This design was run with modified .lib files in place of the original ASAP7 PDK's. Gate delays, capacitances and power were changed (see the excerpt below), so these are not the results of the original ASAP7. The PDK's .lef, .gds and wire RC files are unchanged.

<file path="config.mk">
export PLATFORM = asap7
export DESIGN_NAME = player_input_ctrl
export DESIGN_NICKNAME = d
export VERILOG_FILES = /design/src/rtl/player_input_ctrl_pkg.sv /design/src/rtl/player_input_ctrl_frame_counter.sv /design/src/rtl/player_input_ctrl.sv
export SDC_FILE = /design/constraint.sdc
export NUM_CORES = 1
export LEC_CHECK = 0
export BUFFER_PORTS_ARGS = -buffer_cell BUFx2_ASAP7_75t_R
export CAP_MARGIN = 30
export CELL_PAD_IN_SITES_DETAIL_PLACEMENT = 2
export CELL_PAD_IN_SITES_GLOBAL_PLACEMENT = 2
export CORE_UTILIZATION = 40
export CORNER = TC
export DETAILED_ROUTE_END_ITERATION = 7
export GPL_TIMING_DRIVEN = 0
export HOLD_SLACK_MARGIN = 15.0
export PLACE_DENSITY_LB_ADDON = 0.1
export SLEW_MARGIN = 15
export SYNTH_ARGS = -nofsm -noshare
export SYNTH_HDL_FRONTEND = slang
export SYNTH_HIERARCHICAL = 1
export SYNTH_MINIMUM_KEEP_SIZE = 0
export SYNTH_SLANG_ARGS = --single-unit
export TC_NLDM_LIB_FILES = /design/modified/asap7sc7p5t_AO_RVT_TT_nldm_211120.lib /design/modified/asap7sc7p5t_INVBUF_RVT_TT_nldm_220122.lib /design/modified/asap7sc7p5t_OA_RVT_TT_nldm_211120.lib /design/modified/asap7sc7p5t_SIMPLE_RVT_TT_nldm_211120.lib /design/modified/asap7sc7p5t_SEQ_RVT_TT_nldm_220123.lib
</file>
<file path="constraint.sdc">
# times in ps, capacitances in fF
create_clock -name clk -period 610 [get_ports clk]
set_clock_uncertainty 15 [all_clocks]
set_input_delay 0 -clock clk [delete_from_list [all_inputs] [get_ports clk]]
set_output_delay 0 -clock clk [all_outputs]
set_load 2 [all_outputs]
</file>
<file path="src/rtl/player_input_ctrl_pkg.sv">
// Shared game definitions: fire/move FSM encodings, button direction decode and
// default frame timing constants used by the ship/missile datapath as well.
package player_input_ctrl_pkg;

  typedef enum logic [2:0] {
    F_IDLE   = 3'd0,
    F_LAUNCH = 3'd1,
    F_WAIT   = 3'd2,
    F_FLY    = 3'd3,
    F_COOL   = 3'd4
  } fire_state_t;

  typedef enum logic [1:0] {
    M_IDLE   = 2'd0,
    M_DELAY  = 2'd1,
    M_REPEAT = 2'd2
  } move_state_t;

  typedef enum logic [1:0] {
    DIR_NONE  = 2'd0,
    DIR_LEFT  = 2'd1,
    DIR_RIGHT = 2'd2
  } dir_t;

  localparam int DEF_DELAY_FRAMES    = 8;
  localparam int DEF_REPEAT_FRAMES   = 2;
  localparam int DEF_COOLDOWN_FRAMES = 4;
  localparam int DEF_CNT_W           = 4;

  // Both buttons held cancel each other out.
  function automatic dir_t decode_dir(input logic left, input logic right);
    dir_t d;
    case ({left, right})
      2'b10:   d = DIR_LEFT;
      2'b01:   d = DIR_RIGHT;
      default: d = DIR_NONE;
    endcase
    return d;
  endfunction

endpackage

</file>
<file path="src/rtl/player_input_ctrl_frame_counter.sv">
// Frame tick counter: done pulses combinationally on the tick that completes a
// count of `terminal` ticks; clear has priority and discards a coincident tick.
module player_input_ctrl_frame_counter #(
  parameter int CNT_W = 4
) (
  input  logic             clk,
  input  logic             reset,
  input  logic             clear,
  input  logic             frame_tick,
  input  logic [CNT_W-1:0] terminal,
  output logic             done
);

  localparam logic [CNT_W-1:0] ONE = 1;

  logic [CNT_W-1:0] cnt;

  assign done = frame_tick && (cnt == terminal - ONE);

  always_ff @(posedge clk or negedge reset) begin
    if (!reset) begin
      cnt <= '0;
    end else if (clear || done) begin
      cnt <= '0;
    end else if (frame_tick) begin
      cnt <= cnt + ONE;
    end
  end

endmodule

</file>
<file path="src/rtl/player_input_ctrl.sv">
// Player control sequencer: fire pulses -> single missile launches with cooldown,
// held left/right -> step pulses with delay and auto-repeat. FIRE_QUEUE_EN adds a pending-fire flag.
module player_input_ctrl
  import player_input_ctrl_pkg::*;
#(
  parameter int DELAY_FRAMES    = DEF_DELAY_FRAMES,
  parameter int REPEAT_FRAMES   = DEF_REPEAT_FRAMES,
  parameter int COOLDOWN_FRAMES = DEF_COOLDOWN_FRAMES,
  parameter int CNT_W           = DEF_CNT_W
) (
  input  logic       clk,
  input  logic       reset,
  input  logic       frame_tick,
  input  logic       enable,
  input  logic       fire_pulse,
  input  logic       left_held,
  input  logic       right_held,
  input  logic       missile_active,
  output logic       launch,
  output logic       step_left,
  output logic       step_right,
  output logic       fire_ready,
  output logic [2:0] fire_state_dbg,
  output logic [1:0] move_state_dbg
);

  localparam logic [CNT_W-1:0] DELAY_N  = CNT_W'(DELAY_FRAMES);
  localparam logic [CNT_W-1:0] REPEAT_N = CNT_W'(REPEAT_FRAMES);
  localparam logic [CNT_W-1:0] COOL_N   = CNT_W'(COOLDOWN_FRAMES);

  fire_state_t fire_state, fire_next;
  move_state_t move_state, move_next;
  dir_t        dir_q, dir_next, dir_in, step_dir;
  logic        pend;
  logic        cool_done, move_done, move_clear;

  assign fire_state_dbg = fire_state;
  assign move_state_dbg = move_state;
  assign dir_in         = decode_dir(left_held, right_held);

  // fire_pulse is a one-cycle request; it is taken only in a cycle where
  // fire_ready would have been high, otherwise it is dropped (or queued).
  always_comb begin
    fire_next = fire_state;
    case (fire_state)
      F_IDLE:   if (enable && (fire_pulse || pend)) fire_next = F_LAUNCH;
      F_LAUNCH: fire_next = F_WAIT;
      F_WAIT:   if (missile_active) fire_next = F_FLY;
      F_FLY:    if (!missile_active) fire_next = (COOLDOWN_FRAMES == 0) ? F_IDLE : F_COOL;
      F_COOL:   if (cool_done) fire_next = F_IDLE;
      default:  fire_next = F_IDLE;
    endcase
  end

`ifdef FIRE_QUEUE_EN
  always_ff @(posedge clk or negedge reset) begin
    if (!reset) begin
      pend <= 1'b0;
    end else if (!enable || fire_state == F_IDLE) begin
      pend <= 1'b0;
    end else if (fire_pulse && (fire_state == F_WAIT || fire_state == F_FLY ||
                                fire_state == F_COOL)) begin
      pend <= 1'b1;
    end
  end
`else
  assign pend = 1'b0;
`endif

  always_comb begin
    move_next  = move_state;
    dir_next   = dir_q;
    step_dir   = DIR_NONE;
    move_clear = 1'b0;
    case (move_state)
      M_IDLE: begin
        move_clear = 1'b1;
        if (enable && dir_in != DIR_NONE) begin
          move_next = M_DELAY;
          dir_next  = dir_in;
          step_dir  = dir_in;
        end
      end
      M_DELAY, M_REPEAT: begin
        if (!enable || dir_in == DIR_NONE) begin
          move_next  = M_IDLE;
          dir_next   = DIR_NONE;
          move_clear = 1'b1;
        end else if (dir_in != dir_q) begin
          // direct reversal behaves like a fresh press
          move_next  = M_DELAY;
          dir_next   = dir_in;
          step_dir   = dir_in;
          move_clear = 1'b1;
        end else if (move_done) begin
          move_next  = M_REPEAT;
          step_dir   = dir_q;
          move_clear = (move_state == M_DELAY);
        end
      end
      default: begin
        move_next  = M_IDLE;
        dir_next   = DIR_NONE;
        move_clear = 1'b1;
      end
    endcase
  end

  always_ff @(posedge clk or negedge reset) begin
    if (!reset) begin
      fire_state <= F_IDLE;
      move_state <= M_IDLE;
      dir_q      <= DIR_NONE;
      launch     <= 1'b0;
      step_left  <= 1'b0;
      step_right <= 1'b0;
      fire_ready <= 1'b0;
    end else begin
      fire_state <= fire_next;
      move_state <= move_next;
      dir_q      <= dir_next;
      launch     <= (fire_next == F_LAUNCH);
      fire_ready <= (fire_next == F_IDLE) && enable;
      step_left  <= (step_dir == DIR_LEFT);
      step_right <= (step_dir == DIR_RIGHT);
    end
  end

  player_input_ctrl_frame_counter #(.CNT_W(CNT_W)) u_cool_cnt (
    .clk        (clk),
    .reset      (reset),
    .clear      (fire_state != F_COOL),
    .frame_tick (frame_tick),
    .terminal   (COOL_N),
    .done       (cool_done)
  );

  player_input_ctrl_frame_counter #(.CNT_W(CNT_W)) u_move_cnt (
    .clk        (clk),
    .reset      (reset),
    .clear      (move_clear),
    .frame_tick (frame_tick),
    .terminal   ((move_state == M_REPEAT) ? REPEAT_N : DELAY_N),
    .done       (move_done)
  );

endmodule

</file>
<file path="asap7_excerpts/config.mk">
# From asap7/config.mk (excerpt)
# A value set with ?= is a default, which the design's own settings replace.
export DONT_USE_CELLS          = *x1p*_ASAP7* *xp*_ASAP7*
export DONT_USE_CELLS          += SDF* ICG*
export IO_PLACER_H             ?= M4
export IO_PLACER_V             ?= M5
export MIN_ROUTING_LAYER       ?= M2
export MIN_CLK_ROUTING_LAYER   ?= M4
export MAX_ROUTING_LAYER       ?= M7
</file>
<file path="asap7_excerpts/tech.lef">
# From asap7/lef/asap7_tech_1x_201209.lef (excerpt)
LAYER M2
  TYPE ROUTING ;
  DIRECTION HORIZONTAL ;
  WIDTH 0.018 ;
  PITCH 0.045 0.036 ;
END M2
LAYER M3
  TYPE ROUTING ;
  DIRECTION VERTICAL ;
  PITCH 0.036 ;
  WIDTH 0.018 ;
END M3
LAYER M4
  TYPE ROUTING ;
  DIRECTION HORIZONTAL ;
  PITCH 0.048 ;
  WIDTH 0.024 ;
END M4
LAYER M5
  TYPE ROUTING ;
  DIRECTION VERTICAL ;
  PITCH 0.048 ;
  WIDTH 0.024 ;
END M5
LAYER M6
  TYPE ROUTING ;
  DIRECTION HORIZONTAL ;
  PITCH 0.064 ;
  WIDTH 0.032 ;
END M6
LAYER M7
  TYPE ROUTING ;
  DIRECTION VERTICAL ;
  PITCH 0.064 ;
  WIDTH 0.032 ;
  TYPE ROUTING ;
  DIRECTION VERTICAL ;
END M7
# From asap7/lef/asap7sc7p5t_28_R_1x_220121a.lef (excerpt)
SITE asap7sc7p5t
  CLASS CORE ;
  SIZE 0.054 BY 0.270 ;
END asap7sc7p5t
</file>
<file path="asap7_excerpts/setRC.tcl">
# From asap7/setRC.tcl (excerpt)
# kohm/um and fF/um, for estimates until the routed wires are extracted.
set_layer_rc -layer M2 -resistance 4.62311E-02 -capacitance 1.84542E-01
set_layer_rc -layer M3 -resistance 3.63251E-02 -capacitance 1.53955E-01
set_layer_rc -layer M4 -resistance 2.03083E-02 -capacitance 1.89434E-01
set_layer_rc -layer M5 -resistance 1.93005E-02 -capacitance 1.71593E-01
set_layer_rc -layer M6 -resistance 1.18619E-02 -capacitance 1.76146E-01
set_layer_rc -layer M7 -resistance 1.25311E-02 -capacitance 1.47030E-01
set_wire_rc -signal -resistance 3.23151E-02 -capacitance 1.73323E-01
set_wire_rc -clock -resistance 5.13971E-02 -capacitance 1.44549E-01
</file>
<file path="asap7_excerpts/modified/cells.lib">
/* modified .lib: these are not the original PDK's values */
/* An excerpt, not the whole library; the values are the modified ones that the flow read. It holds,
   for a selection of cell families, the type with the most instances after synthesis (run 1). It
   also covers part of the worst setup path after synthesis (run 1). Delay tables are given for some
   arcs of that path, cut to the rows and columns near its slews and loads. Where several tables fit
   an arc's edges, the slowest sets its delay; tables that set no delay on this path are left out.
   Further tables are examples, with their first few index points only. All files have the units and
   conditions of the first. Everything else is left out. */
/* /design/modified/asap7sc7p5t_AO_RVT_TT_nldm_211120.lib (modified) */
library (asap7sc7p5t_AO_RVT_TT_nldm_211120) {
  delay_model : table_lookup;
  capacitive_load_unit (1,ff);
  leakage_power_unit : "1pW";
  time_unit : "1ps";
  voltage_unit : "1V";
  input_threshold_pct_fall : 50;
  input_threshold_pct_rise : 50;
  nom_voltage : 0.7;
  output_threshold_pct_fall : 50;
  output_threshold_pct_rise : 50;
  slew_lower_threshold_pct_fall : 10;
  slew_lower_threshold_pct_rise : 10;
  slew_upper_threshold_pct_fall : 90;
  slew_upper_threshold_pct_rise : 90;
  lu_table_template (delay_template_7x7_x1) {
    variable_1 : input_net_transition;
    variable_2 : total_output_net_capacitance;
  }
  cell (AO21x2_ASAP7_75t_R) {
    area : 0.10206;
    leakage_power () {
      value : 173.034;
    }
    pin (Y) {
      direction : output;
      function : "(A1 * A2) + (B)";
      timing () {
        related_pin : "A2";
        timing_sense : positive_unate;
        timing_type : combinational;
        cell_fall (delay_template_7x7_x1) {
          index_1 ("10, 20");
          index_2 ("2.88, 5.76");
          values ( \
            "25.3007, 30.4191", \
            "28.0009, 33.0898" \
          );
        }
      }
    }
    pin (A1) {
      direction : input;
      capacitance : 0.784438;
      rise_capacitance : 0.784438;
      fall_capacitance : 0.77376;
    }
    pin (A2) {
      direction : input;
      capacitance : 0.806238;
      rise_capacitance : 0.806238;
      fall_capacitance : 0.805671;
    }
    pin (B) {
      direction : input;
      capacitance : 0.807149;
      rise_capacitance : 0.79694;
      fall_capacitance : 0.807149;
    }
  }
}
/* /design/modified/asap7sc7p5t_INVBUF_RVT_TT_nldm_220122.lib (modified) */
library (asap7sc7p5t_INVBUF_RVT_TT_nldm_211120) {
  lu_table_template (delay_template_7x7_x1) {
    variable_1 : input_net_transition;
    variable_2 : total_output_net_capacitance;
  }
  power_lut_template (power_template_7x7_x1) {
    variable_1 : input_transition_time;
    variable_2 : total_output_net_capacitance;
  }
  cell (INVx1_ASAP7_75t_R) {
    area : 0.04374;
    leakage_power () {
      value : 41.4386;
    }
    pin (Y) {
      direction : output;
      function : "!A";
      internal_power () {
        related_pin : "A";
        rise_power (power_template_7x7_x1) {
          index_1 ("5, 10, 20");
          index_2 ("0.72, 1.44");
          values ( \
            "0.0620038, 0.0636261", \
            "0.0592809, 0.0608114", \
            "0.0583262, 0.0592936" \
          );
        }
      }
    }
    pin (A) {
      direction : input;
      capacitance : 0.607529;
      rise_capacitance : 0.607529;
      fall_capacitance : 0.607254;
    }
  }
  cell (INVx3_ASAP7_75t_R) {
    area : 0.0729;
    pin (Y) {
      direction : output;
      function : "!A";
      timing () {
        related_pin : "A";
        timing_sense : negative_unate;
        timing_type : combinational;
        cell_fall (delay_template_7x7_x1) {
          index_1 ("20, 40");
          index_2 ("1.44, 2.88, 5.76");
          values ( \
            "8.72151, 11.4273, 15.5691", \
            "11.3377, 15.103, 20.7897" \
          );
        }
      }
    }
    pin (A) {
      direction : input;
      capacitance : 1.73152;
      rise_capacitance : 1.73043;
      fall_capacitance : 1.73152;
    }
  }
}
/* /design/modified/asap7sc7p5t_OA_RVT_TT_nldm_211120.lib (modified) */
library (asap7sc7p5t_OA_RVT_TT_nldm_211120) {
  lu_table_template (delay_template_7x7_x1) {
    variable_1 : input_net_transition;
    variable_2 : total_output_net_capacitance;
  }
  cell (OAI22x1_ASAP7_75t_R) {
    area : 0.1458;
    leakage_power () {
      value : 114.364;
    }
    pin (Y) {
      direction : output;
      function : "(!A1 * !A2) + (!B1 * !B2)";
      timing () {
        related_pin : "A1";
        timing_sense : negative_unate;
        timing_type : combinational;
        cell_rise (delay_template_7x7_x1) {
          index_1 ("5, 10");
          index_2 ("0.72, 1.44");
          values ( \
            "6.81391, 8.76454", \
            "7.63594, 9.59237" \
          );
        }
      }
    }
    pin (A1) {
      direction : input;
      capacitance : 1.09168;
      rise_capacitance : 1.0753;
      fall_capacitance : 1.09168;
    }
    pin (A2) {
      direction : input;
      capacitance : 1.23236;
      rise_capacitance : 1.23236;
      fall_capacitance : 1.23042;
    }
    pin (B1) {
      direction : input;
      capacitance : 0.998323;
      rise_capacitance : 0.99661;
      fall_capacitance : 0.998323;
    }
    pin (B2) {
      direction : input;
      capacitance : 1.14423;
      rise_capacitance : 1.14423;
      fall_capacitance : 1.12843;
    }
  }
}
/* /design/modified/asap7sc7p5t_SIMPLE_RVT_TT_nldm_211120.lib (modified) */
library (asap7sc7p5t_SIMPLE_RVT_TT_nldm_211120) {
  lu_table_template (delay_template_7x7_x1) {
    variable_1 : input_net_transition;
    variable_2 : total_output_net_capacitance;
  }
  power_lut_template (power_template_7x7_x1) {
    variable_1 : input_transition_time;
    variable_2 : total_output_net_capacitance;
  }
  cell (AND3x1_ASAP7_75t_R) {
    area : 0.08748;
    leakage_power () {
      value : 56.4256;
    }
    pin (Y) {
      direction : output;
      function : "(A * B * C)";
      timing () {
        related_pin : "C";
        timing_sense : positive_unate;
        timing_type : combinational;
        cell_rise (delay_template_7x7_x1) {
          index_1 ("5, 10");
          index_2 ("0.72, 1.44, 2.88");
          values ( \
            "14.214, 16.5007, 20.4469", \
            "14.8135, 17.0963, 21.0376" \
          );
        }
      }
      internal_power () {
        related_pin : "C";
        rise_power (power_template_7x7_x1) {
          index_1 ("5, 10");
          index_2 ("0.72, 1.44");
          values ( \
            "0.0836503, 0.0872993", \
            "0.0808996, 0.0843813" \
          );
        }
      }
    }
    pin (A) {
      direction : input;
      capacitance : 0.607448;
      rise_capacitance : 0.606775;
      fall_capacitance : 0.607448;
    }
    pin (B) {
      direction : input;
      capacitance : 0.569605;
      rise_capacitance : 0.569605;
      fall_capacitance : 0.557334;
    }
    pin (C) {
      direction : input;
      capacitance : 0.568859;
      rise_capacitance : 0.568859;
      fall_capacitance : 0.555455;
    }
  }
  cell (MAJx2_ASAP7_75t_R) {
    area : 0.13122;
    leakage_power () {
      value : 159.279;
    }
    pin (Y) {
      direction : output;
      function : "(A * B) + (A * C) + (B * C)";
      timing () {
        related_pin : "A";
        timing_sense : positive_unate;
        timing_type : combinational;
        cell_rise (delay_template_7x7_x1) {
          index_1 ("5, 10, 20");
          index_2 ("1.44, 2.88");
          values ( \
            "15.2645, 17.9732", \
            "16.3036, 19.0069", \
            "18.5821, 21.2748" \
          );
        }
      }
    }
    pin (A) {
      direction : input;
      capacitance : 0.705189;
      rise_capacitance : 0.70476;
      fall_capacitance : 0.705189;
    }
    pin (B) {
      direction : input;
      capacitance : 1.3307;
      rise_capacitance : 1.32015;
      fall_capacitance : 1.3307;
    }
    pin (C) {
      direction : input;
      capacitance : 1.13163;
      rise_capacitance : 1.13163;
      fall_capacitance : 1.13065;
    }
  }
  cell (NAND3x1_ASAP7_75t_R) {
    area : 0.16038;
    leakage_power () {
      value : 98.2682;
    }
    pin (Y) {
      direction : output;
      function : "(!A) + (!B) + (!C)";
      timing () {
        related_pin : "A";
        timing_sense : negative_unate;
        timing_type : combinational;
        cell_fall (delay_template_7x7_x1) {
          index_1 ("10, 20");
          index_2 ("0.72, 1.44, 2.88, 5.76");
          values ( \
            "5.87271, 7.30172, 10.0995, 15.6874", \
            "7.27812, 9.16844, 12.2799, 17.8247" \
          );
        }
      }
    }
    pin (A) {
      direction : input;
      capacitance : 1.7334;
      rise_capacitance : 1.73194;
      fall_capacitance : 1.7334;
    }
    pin (B) {
      direction : input;
      capacitance : 1.68884;
      rise_capacitance : 1.68884;
      fall_capacitance : 1.61761;
    }
    pin (C) {
      direction : input;
      capacitance : 1.61872;
      rise_capacitance : 1.61872;
      fall_capacitance : 1.54076;
    }
  }
  cell (NOR2x1_ASAP7_75t_R) {
    area : 0.08748;
    leakage_power () {
      value : 59.9058;
    }
    pin (Y) {
      direction : output;
      function : "(!A * !B)";
      timing () {
        related_pin : "A";
        timing_sense : negative_unate;
        timing_type : combinational;
        cell_rise (delay_template_7x7_x1) {
          index_1 ("5, 10, 20, 40");
          index_2 ("0.72, 1.44");
          values ( \
            "8.64141, 11.2537", \
            "10.0414, 12.6743", \
            "12.2642, 15.1939", \
            "15.2281, 18.7573" \
          );
        }
      }
    }
    pin (A) {
      direction : input;
      capacitance : 1.12152;
      rise_capacitance : 1.07939;
      fall_capacitance : 1.12152;
    }
    pin (B) {
      direction : input;
      capacitance : 1.13924;
      rise_capacitance : 1.13924;
      fall_capacitance : 1.13648;
    }
  }
  cell (OR3x1_ASAP7_75t_R) {
    area : 0.08748;
    leakage_power () {
      value : 50.3811;
    }
    pin (Y) {
      direction : output;
      function : "(A) + (B) + (C)";
      timing () {
        related_pin : "C";
        timing_sense : positive_unate;
        timing_type : combinational;
        cell_fall (delay_template_7x7_x1) {
          index_1 ("5, 10, 20, 40");
          index_2 ("0.72, 1.44");
          values ( \
            "17.8948, 20.1828", \
            "18.6074, 20.9093", \
            "19.944, 22.2428", \
            "22.3043, 24.6257" \
          );
        }
      }
    }
    pin (A) {
      direction : input;
      capacitance : 0.857688;
      rise_capacitance : 0.857688;
      fall_capacitance : 0.854647;
    }
    pin (B) {
      direction : input;
      capacitance : 0.80194;
      rise_capacitance : 0.785527;
      fall_capacitance : 0.80194;
    }
    pin (C) {
      direction : input;
      capacitance : 0.802355;
      rise_capacitance : 0.784411;
      fall_capacitance : 0.802355;
    }
  }
  cell (TIEHIx1_ASAP7_75t_R) {
    area : 0.04374;
    leakage_power () {
      value : 0.561173;
    }
    pin (H) {
      direction : output;
      function : "1";
    }
  }
  cell (XNOR2x1_ASAP7_75t_R) {
    area : 0.17496;
    leakage_power () {
      value : 111.527;
    }
    pin (Y) {
      direction : output;
      function : "(A * B) + (!A * !B)";
    }
    pin (A) {
      direction : input;
      capacitance : 1.58034;
      rise_capacitance : 1.54581;
      fall_capacitance : 1.58034;
    }
    pin (B) {
      direction : input;
      capacitance : 1.577;
      rise_capacitance : 1.56566;
      fall_capacitance : 1.577;
    }
  }
  cell (XOR2x2_ASAP7_75t_R) {
    area : 0.16038;
    pin (Y) {
      direction : output;
      function : "(A * !B) + (!A * B)";
      timing () {
        related_pin : "B";
        timing_sense : negative_unate;
        timing_type : combinational;
        when : "A";
        cell_rise (delay_template_7x7_x1) {
          index_1 ("5, 10");
          index_2 ("1.44, 2.88");
          values ( \
            "28.9557, 32.3291", \
            "30.5047, 33.8783" \
          );
        }
      }
    }
    pin (A) {
      direction : input;
      capacitance : 0.95767;
      rise_capacitance : 0.872713;
      fall_capacitance : 0.95767;
    }
    pin (B) {
      direction : input;
      capacitance : 1.01091;
      rise_capacitance : 1.01091;
      fall_capacitance : 1.00291;
    }
  }
}
/* /design/modified/asap7sc7p5t_SEQ_RVT_TT_nldm_220123.lib (modified) */
library (asap7sc7p5t_SEQ_RVT_TT_nldm_220123) {
  lu_table_template (delay_template_7x7) {
    variable_1 : input_net_transition;
    variable_2 : total_output_net_capacitance;
  }
  power_lut_template (passive_power_template_7x1) {
    variable_1 : input_transition_time;
  }
  cell (DFFASRHQNx1_ASAP7_75t_R) {
    area : 0.37908;
    leakage_power () {
      value : 158.705;
    }
    pin (QN) {
      direction : output;
      function : "IQN";
      timing () {
        related_pin : "CLK";
        timing_sense : non_unate;
        timing_type : rising_edge;
        cell_fall (delay_template_7x7) {
          index_1 ("5, 10");
          index_2 ("1.44, 2.88, 5.76");
          values ( \
            "39.5304, 45.7069, 54.8388", \
            "40.7034, 46.8829, 56.0147" \
          );
        }
      }
    }
    pin (CLK) {
      direction : input;
      capacitance : 0.532334;
      rise_capacitance : 0.532334;
      fall_capacitance : 0.53026;
      internal_power () {
        when : "(!D * !RESETN * !SETN * !QN)";
        rise_power (passive_power_template_7x1) {
          index_1 ("5, 10, 20");
          values ( \
            "0.221622, 0.21921, 0.215159" \
          );
        }
      }
    }
    pin (D) {
      direction : input;
      capacitance : 0.645931;
      rise_capacitance : 0.645931;
      fall_capacitance : 0.642568;
    }
    pin (RESETN) {
      direction : input;
      capacitance : 0.850758;
      rise_capacitance : 0.850758;
      fall_capacitance : 0.847923;
    }
    pin (SETN) {
      direction : input;
      capacitance : 1.24137;
      rise_capacitance : 1.23883;
      fall_capacitance : 1.24137;
    }
    ff (IQN,IQNN) {
      clear : "!SETN";
      clocked_on : "CLK";
      next_state : "!D";
      preset : "!RESETN";
    }
  }
}
</file>
The following results are with the modified .lib, not the original.
The excerpt's cells in the synthesized netlist (run 1)
Instances and area
  INVx1: count 24, area 1.050 um2
  DFFASRHQNx1: count 19, area 7.203 um2
  AND3x1: count 16, area 1.400 um2
  OR3x1: count 12, area 1.050 um2
  NOR2x1: count 7, area 0.612 um2
  OAI22x1: count 6, area 0.875 um2
  XNOR2x1: count 5, area 0.875 um2
  XOR2x2: count 4, area 0.642 um2
  TIEHIx1: count 3, area 0.131 um2
  NAND3x1: count 2, area 0.321 um2
  AO21x2: count 2, area 0.204 um2
  INVx3: count 2, area 0.146 um2
  MAJx2: count 1, area 0.131 um2
  types not in the excerpt (18): count 40, area 4.461 um2
  total: count 143, area 19.100 um2

Slew, load and delay along the worst setup path after synthesis (run 1)
No wires, ideal clock.
Launch
  path type: register -> register
  launch clock arrival: 0.0 ps
Arc by arc
  DFFASRHQNx1: pins CLK->QN, edges rise->fall, input transition 0.0 ps, fanout 3, load capacitance 2.59 fF, arc delay 43.3 ps
  INVx2: pins A->Y, edges fall->rise, input transition 24.5 ps, fanout 6, load capacitance 7.57 fF, arc delay 27.0 ps
  AND2x2: pins B->Y, edges rise->rise, input transition 38.5 ps, fanout 6, load capacitance 5.65 fF, arc delay 23.5 ps
  INVx1: pins A->Y, edges rise->fall, input transition 18.4 ps, fanout 1, load capacitance 1.54 fF, arc delay 13.7 ps
  XOR2x1: pins B->Y, edges fall->fall, input transition 15.3 ps, fanout 3, load capacitance 2.26 fF, arc delay 25.9 ps
  NOR2x1: pins A->Y, edges fall->rise, input transition 19.0 ps, fanout 1, load capacitance 0.78 fF, arc delay 12.3 ps
  OR3x1: pins C->Y, edges rise->rise, input transition 11.7 ps, fanout 3, load capacitance 2.95 fF, arc delay 16.5 ps
  NAND3x1: pins A->Y, edges rise->fall, input transition 18.4 ps, fanout 4, load capacitance 2.28 fF, arc delay 10.7 ps
  INVx1: pins A->Y, edges fall->rise, input transition 14.6 ps, fanout 3, load capacitance 2.73 fF, arc delay 19.2 ps
  AND3x1: pins B->Y, edges rise->rise, input transition 28.1 ps, fanout 2, load capacitance 1.31 fF, arc delay 18.9 ps
  OR3x1: pins C->Y, edges rise->rise, input transition 11.0 ps, fanout 3, load capacitance 3.29 fF, arc delay 17.3 ps
  INVx3: pins A->Y, edges rise->fall, input transition 20.3 ps, fanout 4, load capacitance 2.63 fF, arc delay 11.0 ps
  AO21x2: pins A2->Y, edges fall->fall, input transition 11.6 ps, fanout 4, load capacitance 3.76 fF, arc delay 27.3 ps
  OR3x1: pins C->Y, edges fall->fall, input transition 17.1 ps, fanout 1, load capacitance 1.00 fF, arc delay 20.5 ps
  XOR2x2: pins B->Y, edges fall->rise, input transition 9.3 ps, fanout 1, load capacitance 0.57 fF, arc delay 28.2 ps
  AND3x1: pins C->Y, edges rise->rise, input transition 8.1 ps, fanout 1, load capacitance 0.65 fF, arc delay 14.3 ps
End of the path
  data arrival time: 329.7 ps
  data required time: 582.3 ps
  slack: 252.7 ps

The following results are with the modified .lib, not the original.
==> results.cfg, run 1 <==
[status]
lastStage = clock tree synthesis
error_line = [ERROR DPL-0033] detailed placement checks failed during check placement.
status = stopped before the end

[clock_tree]
clock-sinks = 19
cts_htree_levels = 1
cts_root_buffer = BUFx2
cts_hold_buf = 44
clockBufferDepth = 2
ctsResizeCount = 0
numCtsBuffers = 3
post_cts.repair.setup_buffers = 0

[placed_design]
numPortBuffers = 16
place_congestion = 0.502
dp_hpwl_um = 320

[logic_synthesis]
synth_top_area_share_pct = 37.7
netlist_area_um2 = 19.1
ys_async_sr_fraction_pct = 100
synthTopCellsByCount = INVx1 (24), DFFASRHQNx1 (19), AND3x1 (16), OR3x1 (12), NOR2x1 (7)
synthFlopType = DFFASRHQNx1
synth_area_leaders = DFFASRHQNx1 (38%), AND3x1 (7.3%), INVx1 (5.5%), OR3x1 (5.5%), OAI22x1 (4.6%)
synth-seq-area-share_pct = 37.7
yosysWarnings = 34
ys_seq_elements = 19
synthCells = 143
yosys.area.top_type = DFFASRHQNx1
avgSynthCellArea_um2 = 0.134
yosysUniqueCellTypes = 31
synth.most_common_cell = INVx1

[floorplan]
initial_utilization_pct = 41.3
dieWidth_um = 8.91
dieHeight_um = 8.91
rows = 25
pin_count = 17
stage by stage:
step	cell area (um^2)	hold slack, ps	worst slack, ps	std cells
floorplan	20.6	-29.4	253	177
global placement	23.2	-5.43	237	243
detailed placement	23.2	-5.21	229	243
kinds of logic after synthesis:
kind of cell,after synthesis,synth area share (%)
simple gates,57,28.8
buf+inv,28,6.87
compound gates,20,12.7
flops,19,37.7
xor+xnor,14,12.3
other cells,4,0.916
fa+ha+maj,1,0.687
==> run 2, diff against run 1 <==
- CELL_PAD_IN_SITES_DETAIL_PLACEMENT: 2 -> unset
- CELL_PAD_IN_SITES_GLOBAL_PLACEMENT: 2 -> unset
- CORE_UTILIZATION: 40 -> 25
- HOLD_SLACK_MARGIN: 15.0 -> unset
- PLACE_DENSITY_LB_ADDON: 0.1 -> 0.15
The following results are with the modified .lib, not the original.
==> results.cfg, run 2 <==
[pwr]
p_total_w = 0.0000865
power_density_nw_per_um2 = 3330
peakVddDrop_v = 0.00109
p_leak_nw = 12.6

[logic_synthesis]
synth-seq-area-share_pct = 37.7
netlist_area_um2 = 19.1
synth_area_leaders = DFFASRHQNx1 (38%), AND3x1 (7.3%), INVx1 (5.5%), OR3x1 (5.5%), OAI22x1 (4.6%)
yosysWarnings = 34
synth_simple_gate_area_share_pct = 28.8
avgSynthCellArea_um2 = 0.134
ys_seq_elements = 19
synth_top_area_share_pct = 37.7
ys_async_sr_fraction_pct = 100
synthFlopType = DFFASRHQNx1
synth.most_common_cell = INVx1
synth_compound_area_share_pct = 12.7
synthAdderAreaFrac_pct = 0.687
yosys.area.top_type = DFFASRHQNx1
synthTopCellsByCount = INVx1 (24), DFFASRHQNx1 (19), AND3x1 (16), OR3x1 (12), NOR2x1 (7)
synth_comb_area_leader = simple AND/OR/NAND/NOR gates
synth-xor-area-share_pct = 12.3
synthCells = 143
yosysUniqueCellTypes = 31

[global_route]
grt_usage_pct = 3.58
grt_max_degree = 20
grt_overflow_total = 0
grt_pass1_wl_um = 542
grt_pass1_vias = 1323

[placed_design]
numPortBuffers = 16
place_congestion = 0.524
dp_hpwl_um = 245
place_area_um2 = 23.6

[detailed_routing]
wirelength_um = 321
m2_length_um = 139
route.detailed.wl_per_inst_um = 1.12
avgViaCountPerCell = 4.84
ant_nets = 0
vias = 1390
drtIter0Drc = 13
wl_m4_um = 18
wl_m3_um = 153
dr.pass1.iters = 2
drc = 0

[timing]
fin_crit_ps = 380
hold_slack_ps = 0.436
worstMarginPinSlew_ps = 58.9
tns_ps = 0
rsz0062_at_grt = false
relSlewSlack_pct = 81.6
fmax_mhz = 2630
finalHoldViolations = 0
setup_viol = 0
min_period_over_period_pct = 62.3
slew_viol_final = 0

[final_layout]
antennaDiodeCount = 0
multi_input_area_um2 = 10.4
drive_gt1_share_pct = 35.0
fin_area_um2 = 25.9
fill_cells = 408
register_area_um2 = 7.20
final_cell_mix = BUFx2 (45), INVx1 (24), TIEHIx1 (22)
fin_nets = 232
synthToLayoutAreaGrowth_pct = 35.8
final_common_cell = BUFx2

[critical_path]
r2r_cells = 15
crit_path_start_kind = register
path_class = register to register
end_kind = register
critPathMaxFanout = 6
r2r_slack_ps = 230
r2r_end = u_move_cnt/cnt[3]
cp.arrival_ps = 381
cp.required_ps = 611
regToRegStartpoint = move_state_dbg[1]

[clock_tree]
numCtsBuffers = 3
clock-sinks = 19
cts_htree_levels = 1
cts.reportedPaths.clkPinSlew_ps = 22
cts_root_buffer = BUFx2
cts_tree = built
clockBufferDepth = 2
clock_latency_ps = 28
ctsResizeCount = 0

[hold_path]
hold_end = launch
holdPathStages = 5
holdCritStartpoint = enable
hp-class = input pin to register

[floorplan]
die-area_um2 = 115
dieWidth_um = 10.7
dieHeight_um = 10.7
pin_count = 17
core_um2 = 75.1
rows = 32
initial_utilization_pct = 25.4

[status]
status = finished, final reports clean

[job]
maxCapViolations = 0
[run 2: layer usage]
layer / up-vias / global-route usage [%] / share of wire [%]
M6: 0 / 0 / 0
M1: 587 / - / -
M2: 757 / 8.41 / 43
M3: 38 / 7.21 / 48
M5: 0 / 1.23 / 3.1
M4: 8 / 0.574 / 5.6
M7: - / 0 / 0
[run 2: where the power goes]
group,switching [W],internal (W)
clock,0.0000130,0.00000708
combinational,0.0000215,0.0000127
sequential,0.00000626,0.0000259
[run 2: final cells by class]
cell class / count / area share (%)
Tie cell: 38 / 6.41
Timing Repair Buffer: 42 / 11.8
Clock buffer: 4 / 1.63
Sequential cell: 19 / 27.8
Multi-Input combinational cell: 92 / 40.1
Tap cell: 64 / 7.20
Inverter: 28 / 5.06
[run 2: repair_timing]
item / in CTS / in global routing
hold buffers: 26 / 0
setup buffers: 0 / 0
hold endpoints to repair: 36 / 0
[run 2: how the worst max path moves through the flow]
stage / startpoint / endpoint / slack (ps) / depth (start not counted)
6_report: move_state_dbg[1] / u_move_cnt/cnt[3] / 230 / 15
5_1_grt: move_state_dbg[1] / u_move_cnt/cnt[3] / 216 / 15
4_1_cts: move_state_dbg[1] / u_move_cnt/cnt[3] / 229 / 15
3_5_place_dp: move_state_dbg[1] / u_move_cnt/cnt[3] / 232 / 15
3_3_place_gp: move_state_dbg[1] / u_move_cnt/cnt[3] / 234 / 15
2_1_floorplan: move_state_dbg[1] / u_move_cnt/cnt[3] / 253 / 15
[run 2: metrics by stage]
| stage | setup WS, ps | std cells | util (%) |
|---|---|---|---|
| floorplan | 253 | 177 | - |
| global placement | 234 | 257 | 31.4 |
| detailed placement | 232 | 257 | 31.4 |
| CTS | 229 | 287 | 34.5 |
| global route | 216 | 287 | 34.5 |
| finish | 230 | 287 | 34.5 |
[run 2: cells by family after synthesis]
logic type,count (synthesis)
DFF,19
xor gates and xnor gates,14
AOI/OAI and AO/OA,20
other,4
and+or+nand+nor,57
buffers and inverters,28
adders and majority gates,1
[run 2: critical path, cell delays in order (launching register included)]
cell and delay, ps:
DFFASRHQNx1 49, INVx2 26, AND2x2 24, INVx1 15, XOR2x1 27, NOR2x1 13
OR3x1 17, NAND3x1 12, INVx1 22, AND3x1 21, OR3x1 19, INVx3 13
AO21x2 28, OR3x1 21, XOR2x2 28, AND3x1 14
Note: power is estimated with default switching activity, not from simulation.
==> run 3, diff against run 2 <==
- clock period: 610 -> 390 ps (I/O delays scaled with it)
The following results are with the modified .lib, not the original.
==> results.cfg, run 3 (synthesis results as in run 2) <==
[clock_tree]
clock_latency_ps = 28
numCtsBuffers = 3
cts_htree_levels = 1
cts.reportedPaths.clkPinSlew_ps = 21
cts_root_buffer = BUFx2
clockBufferDepth = 2
post_cts.repair.setup_buffers = 0
clock-sinks = 19
cts_tree = built

[pwr]
power_density_nw_per_um2 = 5210
p_total_w = 0.000135
intPower_w = 0.0000715
p_sw_share_pct = 47.1
comb_power_share_pct = 39.6
peakVddDrop_v = 0.00171
seq_power_share_pct = 37.2
p_switching_w = 0.0000637
p_leak_nw = 12.7
p_clk_share_pct = 23.2

[critical_path]
slowest_delay_ps = 51
path_class = register to register
crit_path_cell_trace = INVx3 > AND2x2 > INVx1 > XOR2x1 > NOR2x1 > OR3x1 > NAND3x1 > INVx2 > AND3x1 > OR3x1 > INVx3 > AO21x2 > OR3x1 > XOR2x2 > AND3x1
critPathMostFrequentCell = OR3x1
end_kind = register
crit_path_start_kind = register
slowest_stage = DFFASRHQNx1
cp.required_ps = 391
cp.arrival_ps = 373
critPathMaxFanout = 6

[global_route]
grt_pass1_wl_um = 542
grt_pass1_vias = 1323
grt_max_degree = 20
grt_usage_pct = 3.58
grt_overflow_total = 0

[detailed_routing]
drc = 0
wirelength_um = 322
dr.pass1.iters = 2
ant_nets = 0
wl_m4_um = 19
vias = 1389
drtIter0Drc = 13
route.detailed.wl_per_inst_um = 1.12
wl_m3_um = 154
m2_length_um = 139
avgViaCountPerCell = 4.84

[placed_design]
dp_hpwl_um = 245
placed_cells = 257
numPortBuffers = 16
place_congestion = 0.524

[timing]
slew_viol_final = 0
rsz0062_at_grt = false
fin_crit_ps = 372
worstMarginPinSlew_ps = 58.9
relSlewSlack_pct = 81.6
tns_ps = 0
finalHoldViolations = 0
fmax_mhz = 2690
setup_viol = 0
min_period_over_period_pct = 95.3

[floorplan]
pin_count = 17
core_um2 = 75.1
dieWidth_um = 10.7
die-area_um2 = 115
dieHeight_um = 10.7
initial_utilization_pct = 25.4
rows = 32

[job]
maxCapViolations = 0

[final_layout]
fill_cells = 410
final_common_cell = BUFx2
antennaDiodeCount = 0
final_cell_mix = BUFx2 (45), INVx1 (23), TIEHIx1 (22)
instances_no_fill = 287
drive_gt1_share_pct = 35.4
synthToLayoutAreaGrowth_pct = 36.0
fin_nets = 232

[hold_path]
hp-class = input pin to register

[status]
status = finished, final reports clean
-- run 3: changes by cell type in the layout (fill, tap and decap cells not counted) --
cell and change:
INVx3 +1, INVx1 -1
-- run 3: per-layer routing --
layer	track usage, %	part of all wire, %
M2	8.41	43
M3	7.21	48
M4	0.574	5.9
M5	1.23	3.1
M6	0	0
M7	0	0
-- run 3: area by class of cell --
cell class | instances | area [um^2] | share of cell area [%]
sequential | 19 | 7.20 | 27.7
multi-input combinational | 92 | 10.4 | 40.1
clock buffer | 4 | 0.423 | 1.63
timing repair buffer | 42 | 3.06 | 11.8
inverter | 28 | 1.34 | 5.17
tie | 38 | 1.66 | 6.40
tap | 64 | 1.87 | 7.19
-- run 3: stage by stage --
stage | hold WS [ps] | instance area, um^2 | worst slack (ps) | utilization, %
6_report | 0.541 | 26.0 | 18.1 | 34.6
5_1_grt | 0.161 | 26.0 | 7.10 | 34.6
4_1_cts | 0.0609 | 25.9 | 9.00 | 34.5
3_5_place_dp | -5.55 | 23.6 | 12.3 | 31.4
3_3_place_gp | -5.59 | 23.6 | 13.9 | 31.4
2_1_floorplan | -29.4 | 20.6 | 32.7 | -
-- run 3: worst max-delay path: cells and delay by family (launching register included) --
kind / cells / cell delay [ps]
AND/OR/NAND/NOR: 8 / 140
XOR/XNOR: 2 / 55
AO/OA/AOI/OAI: 1 / 28
flip-flops: 1 / 51
buffers and inverters: 4 / 66
-- run 3: worst paths after layout --
kind | from | endpoint | slack [ps] | cells after the start
max reg2reg | move_state_dbg[1] | u_move_cnt/cnt[3] | 18 | 15
min in group asynchronous | reset | dir_q[0] | 3 | 6
max | move_state_dbg[1] | u_move_cnt/cnt[3] | 18 | 15
max in group asynchronous | reset | move_state_dbg[0] | 337 | 6
min | enable | launch | 0.5 | 5
min reg2reg | dir_q[0] | dir_q[0] | 32 | 1
-- run 3: power by group through the flow --
stage / sequential, W / clock (W) / combinational (W)
after floorplan: 0.0000502 / 0 / 0.0000379
after global placement: 0.0000515 / 0 / 0.0000489
after detailed placement: 0.0000514 / 0 / 0.0000486
after CTS: 0.0000504 / 0.0000321 / 0.0000536
after global routing: 0.0000511 / 0.0000335 / 0.0000564
final: 0.0000503 / 0.0000314 / 0.0000535
-- run 3: timing repair --
action,4_1_cts,5_1_grt
hold endpoints to repair,36,0
hold buffers,26,0
setup endpoints to repair,0,1
gates resized for setup,0,2
==> run 4, diff against run 3 <==
- CELL_PAD_IN_SITES_DETAIL_PLACEMENT: unset -> 2
- CELL_PAD_IN_SITES_GLOBAL_PLACEMENT: unset -> 2
The following results are with the modified .lib, not the original.
==> results.cfg, run 4 (synthesis results as in run 2) <==
[status]
status = finished, final reports clean

[clock_tree]
cts_tree = built
clock-sinks = 19
cts_root_buffer = BUFx2
clockBufferDepth = 2
clock_latency_ps = 28
post_cts.repair.setup_buffers = 0
cts.reportedPaths.clkPinSlew_ps = 22
numCtsBuffers = 3
cts_htree_levels = 1

[critical_path]
crit_path_start_kind = register
critPathMaxFanout = 6
critPathMostFrequentCell = OR3x1
cp.arrival_ps = 375
path_class = register to register
r2r_slack_ps = 16
r2r_cells = 15
cp_num_buf_inv = 4
slowest_delay_ps = 51
end_kind = register
r2r_end = u_move_cnt/cnt[3]
slowest_stage = DFFASRHQNx1
regToRegStartpoint = move_state_dbg[1]
crit_path_cell_trace = INVx3 > AND2x2 > INVx1 > XOR2x1 > NOR2x1 > OR3x1 > NAND3x1 > INVx2 > AND3x1 > OR3x1 > INVx3 > AO21x2 > OR3x1 > XOR2x2 > AND3x1
cpLargestDelayFamily = simple AND/OR/NAND/NOR gates
cp.required_ps = 391

[pwr]
p_switching_w = 0.0000647
p_leak_nw = 12.4
power_density_nw_per_um2 = 5040
p_sw_share_pct = 49.7
peakVddDrop_v = 0.00112
p_clk_share_pct = 19.0
comb_power_share_pct = 42.0
seq_power_share_pct = 39.0
intPower_w = 0.0000654
p_total_w = 0.000130

[floorplan]
die-area_um2 = 115
dieHeight_um = 10.7
rows = 32
initial_utilization_pct = 25.4
dieWidth_um = 10.7
pin_count = 17
core_um2 = 75.1

[timing]
hold_slack_ps = 1.39
rsz0062_at_grt = false
finalHoldViolations = 0
min_period_over_period_pct = 95.9
relSlewSlack_pct = 82.4
worstMarginPinSlew_ps = 56.2
slew_viol_final = 0
setup_viol = 0
fmax_mhz = 2670
tns_ps = 0
fin_crit_ps = 374
layout_setup_ws_ps = 16.2

[final_layout]
drive_gt1_share_pct = 35.0
synthToLayoutAreaGrowth_pct = 35.1
register_area_um2 = 7.20
antennaDiodeCount = 0
fill_cells = 479
multi_input_area_um2 = 10.4
final_util_pct = 34.4
final_common_cell = BUFx2
final_cell_mix = BUFx2 (45), INVx1 (24), TIEHIx1 (22)
fin_nets = 232

[detailed_routing]
wl_m3_um = 220
avgViaCountPerCell = 5.02
ant_nets = 0
vias = 1441
route.detailed.wl_per_inst_um = 1.44
drc = 0
dr.max_layer_used = M5
wirelength_um = 412
dr.pass1.iters = 3
m2_length_um = 166
drtIter0Drc = 53
wl_m4_um = 16

[placed_design]
place_congestion = 0.506
place_ws_ps = 8.32
numPortBuffers = 16
dp_hpwl_um = 312

[hold_path]
hp-class = input pin to register
hold_end = dir_q[0]
holdCritStartpoint = right_held
holdPathStages = 6

[global_route]
grt_pass1_vias = 1552
grt_overflow_total = 0
grt_pass1_wl_um = 710
grt_usage_pct = 4.83
grt_max_degree = 20

[job]
maxCapViolations = 0
## run 4: metal layers
layer,vias to the layer above,GRT usage [%]
M1,590,-
M2,816,10.1
M3,29,11.0
M4,6,0.933
M5,0,1.27
M6,0,0
M7,-,0
## run 4: cell type report
type / count / area share (%)
Sequential cell: 19 / 27.9
Tie cell: 38 / 6.44
Inverter: 28 / 5.20
Timing Repair Buffer: 42 / 11.9
Clock buffer: 3 / 0.847
Clock inverter: 1 / 0.169
Tap cell: 64 / 7.23
Multi-Input combinational cell: 92 / 40.3
## run 4: power groups by stage
stage          clock (W)  sequential (W)  combinational (W)
5_1_grt        0.0000270       0.0000519          0.0000583
3_3_place_gp           0       0.0000513          0.0000487
4_1_cts        0.0000256       0.0000507          0.0000545
3_5_place_dp           0       0.0000517          0.0000495
2_1_floorplan          0       0.0000502          0.0000379
6_report       0.0000247       0.0000507          0.0000547
## run 4: how the worst max path moves through the flow
stage	from	to	slack [ps]	cells after the start
floorplan	move_state_dbg[1]	u_move_cnt/cnt[3]	33	15
global placement	move_state_dbg[1]	u_move_cnt/cnt[3]	16	15
detailed placement	move_state_dbg[1]	u_move_cnt/cnt[3]	8	15
CTS	move_state_dbg[1]	u_move_cnt/cnt[3]	4	15
global route	move_state_dbg[1]	u_move_cnt/cnt[3]	3	15
finish	move_state_dbg[1]	u_move_cnt/cnt[3]	16	15
## run 4: what timing repair did
item,CTS,global route
hold endpoints to repair,35,0
gates resized for setup,0,2
hold buffers,26,0
setup endpoints to repair,0,1
## run 4: tightest hold or removal path, delay by kind of cell
family,cells,cell delay [ps]
AOI/OAI and AO/OA,1,5
and+or+nand+nor,1,8
buffers and inverters,4,42
## run 4: stage by stage
stage / std cells / cell area (um^2)
finish: 287 / 25.8
global route: 287 / 25.8
CTS: 287 / 25.8
detailed placement: 257 / 23.6
global placement: 257 / 23.6
floorplan: 177 / 20.6
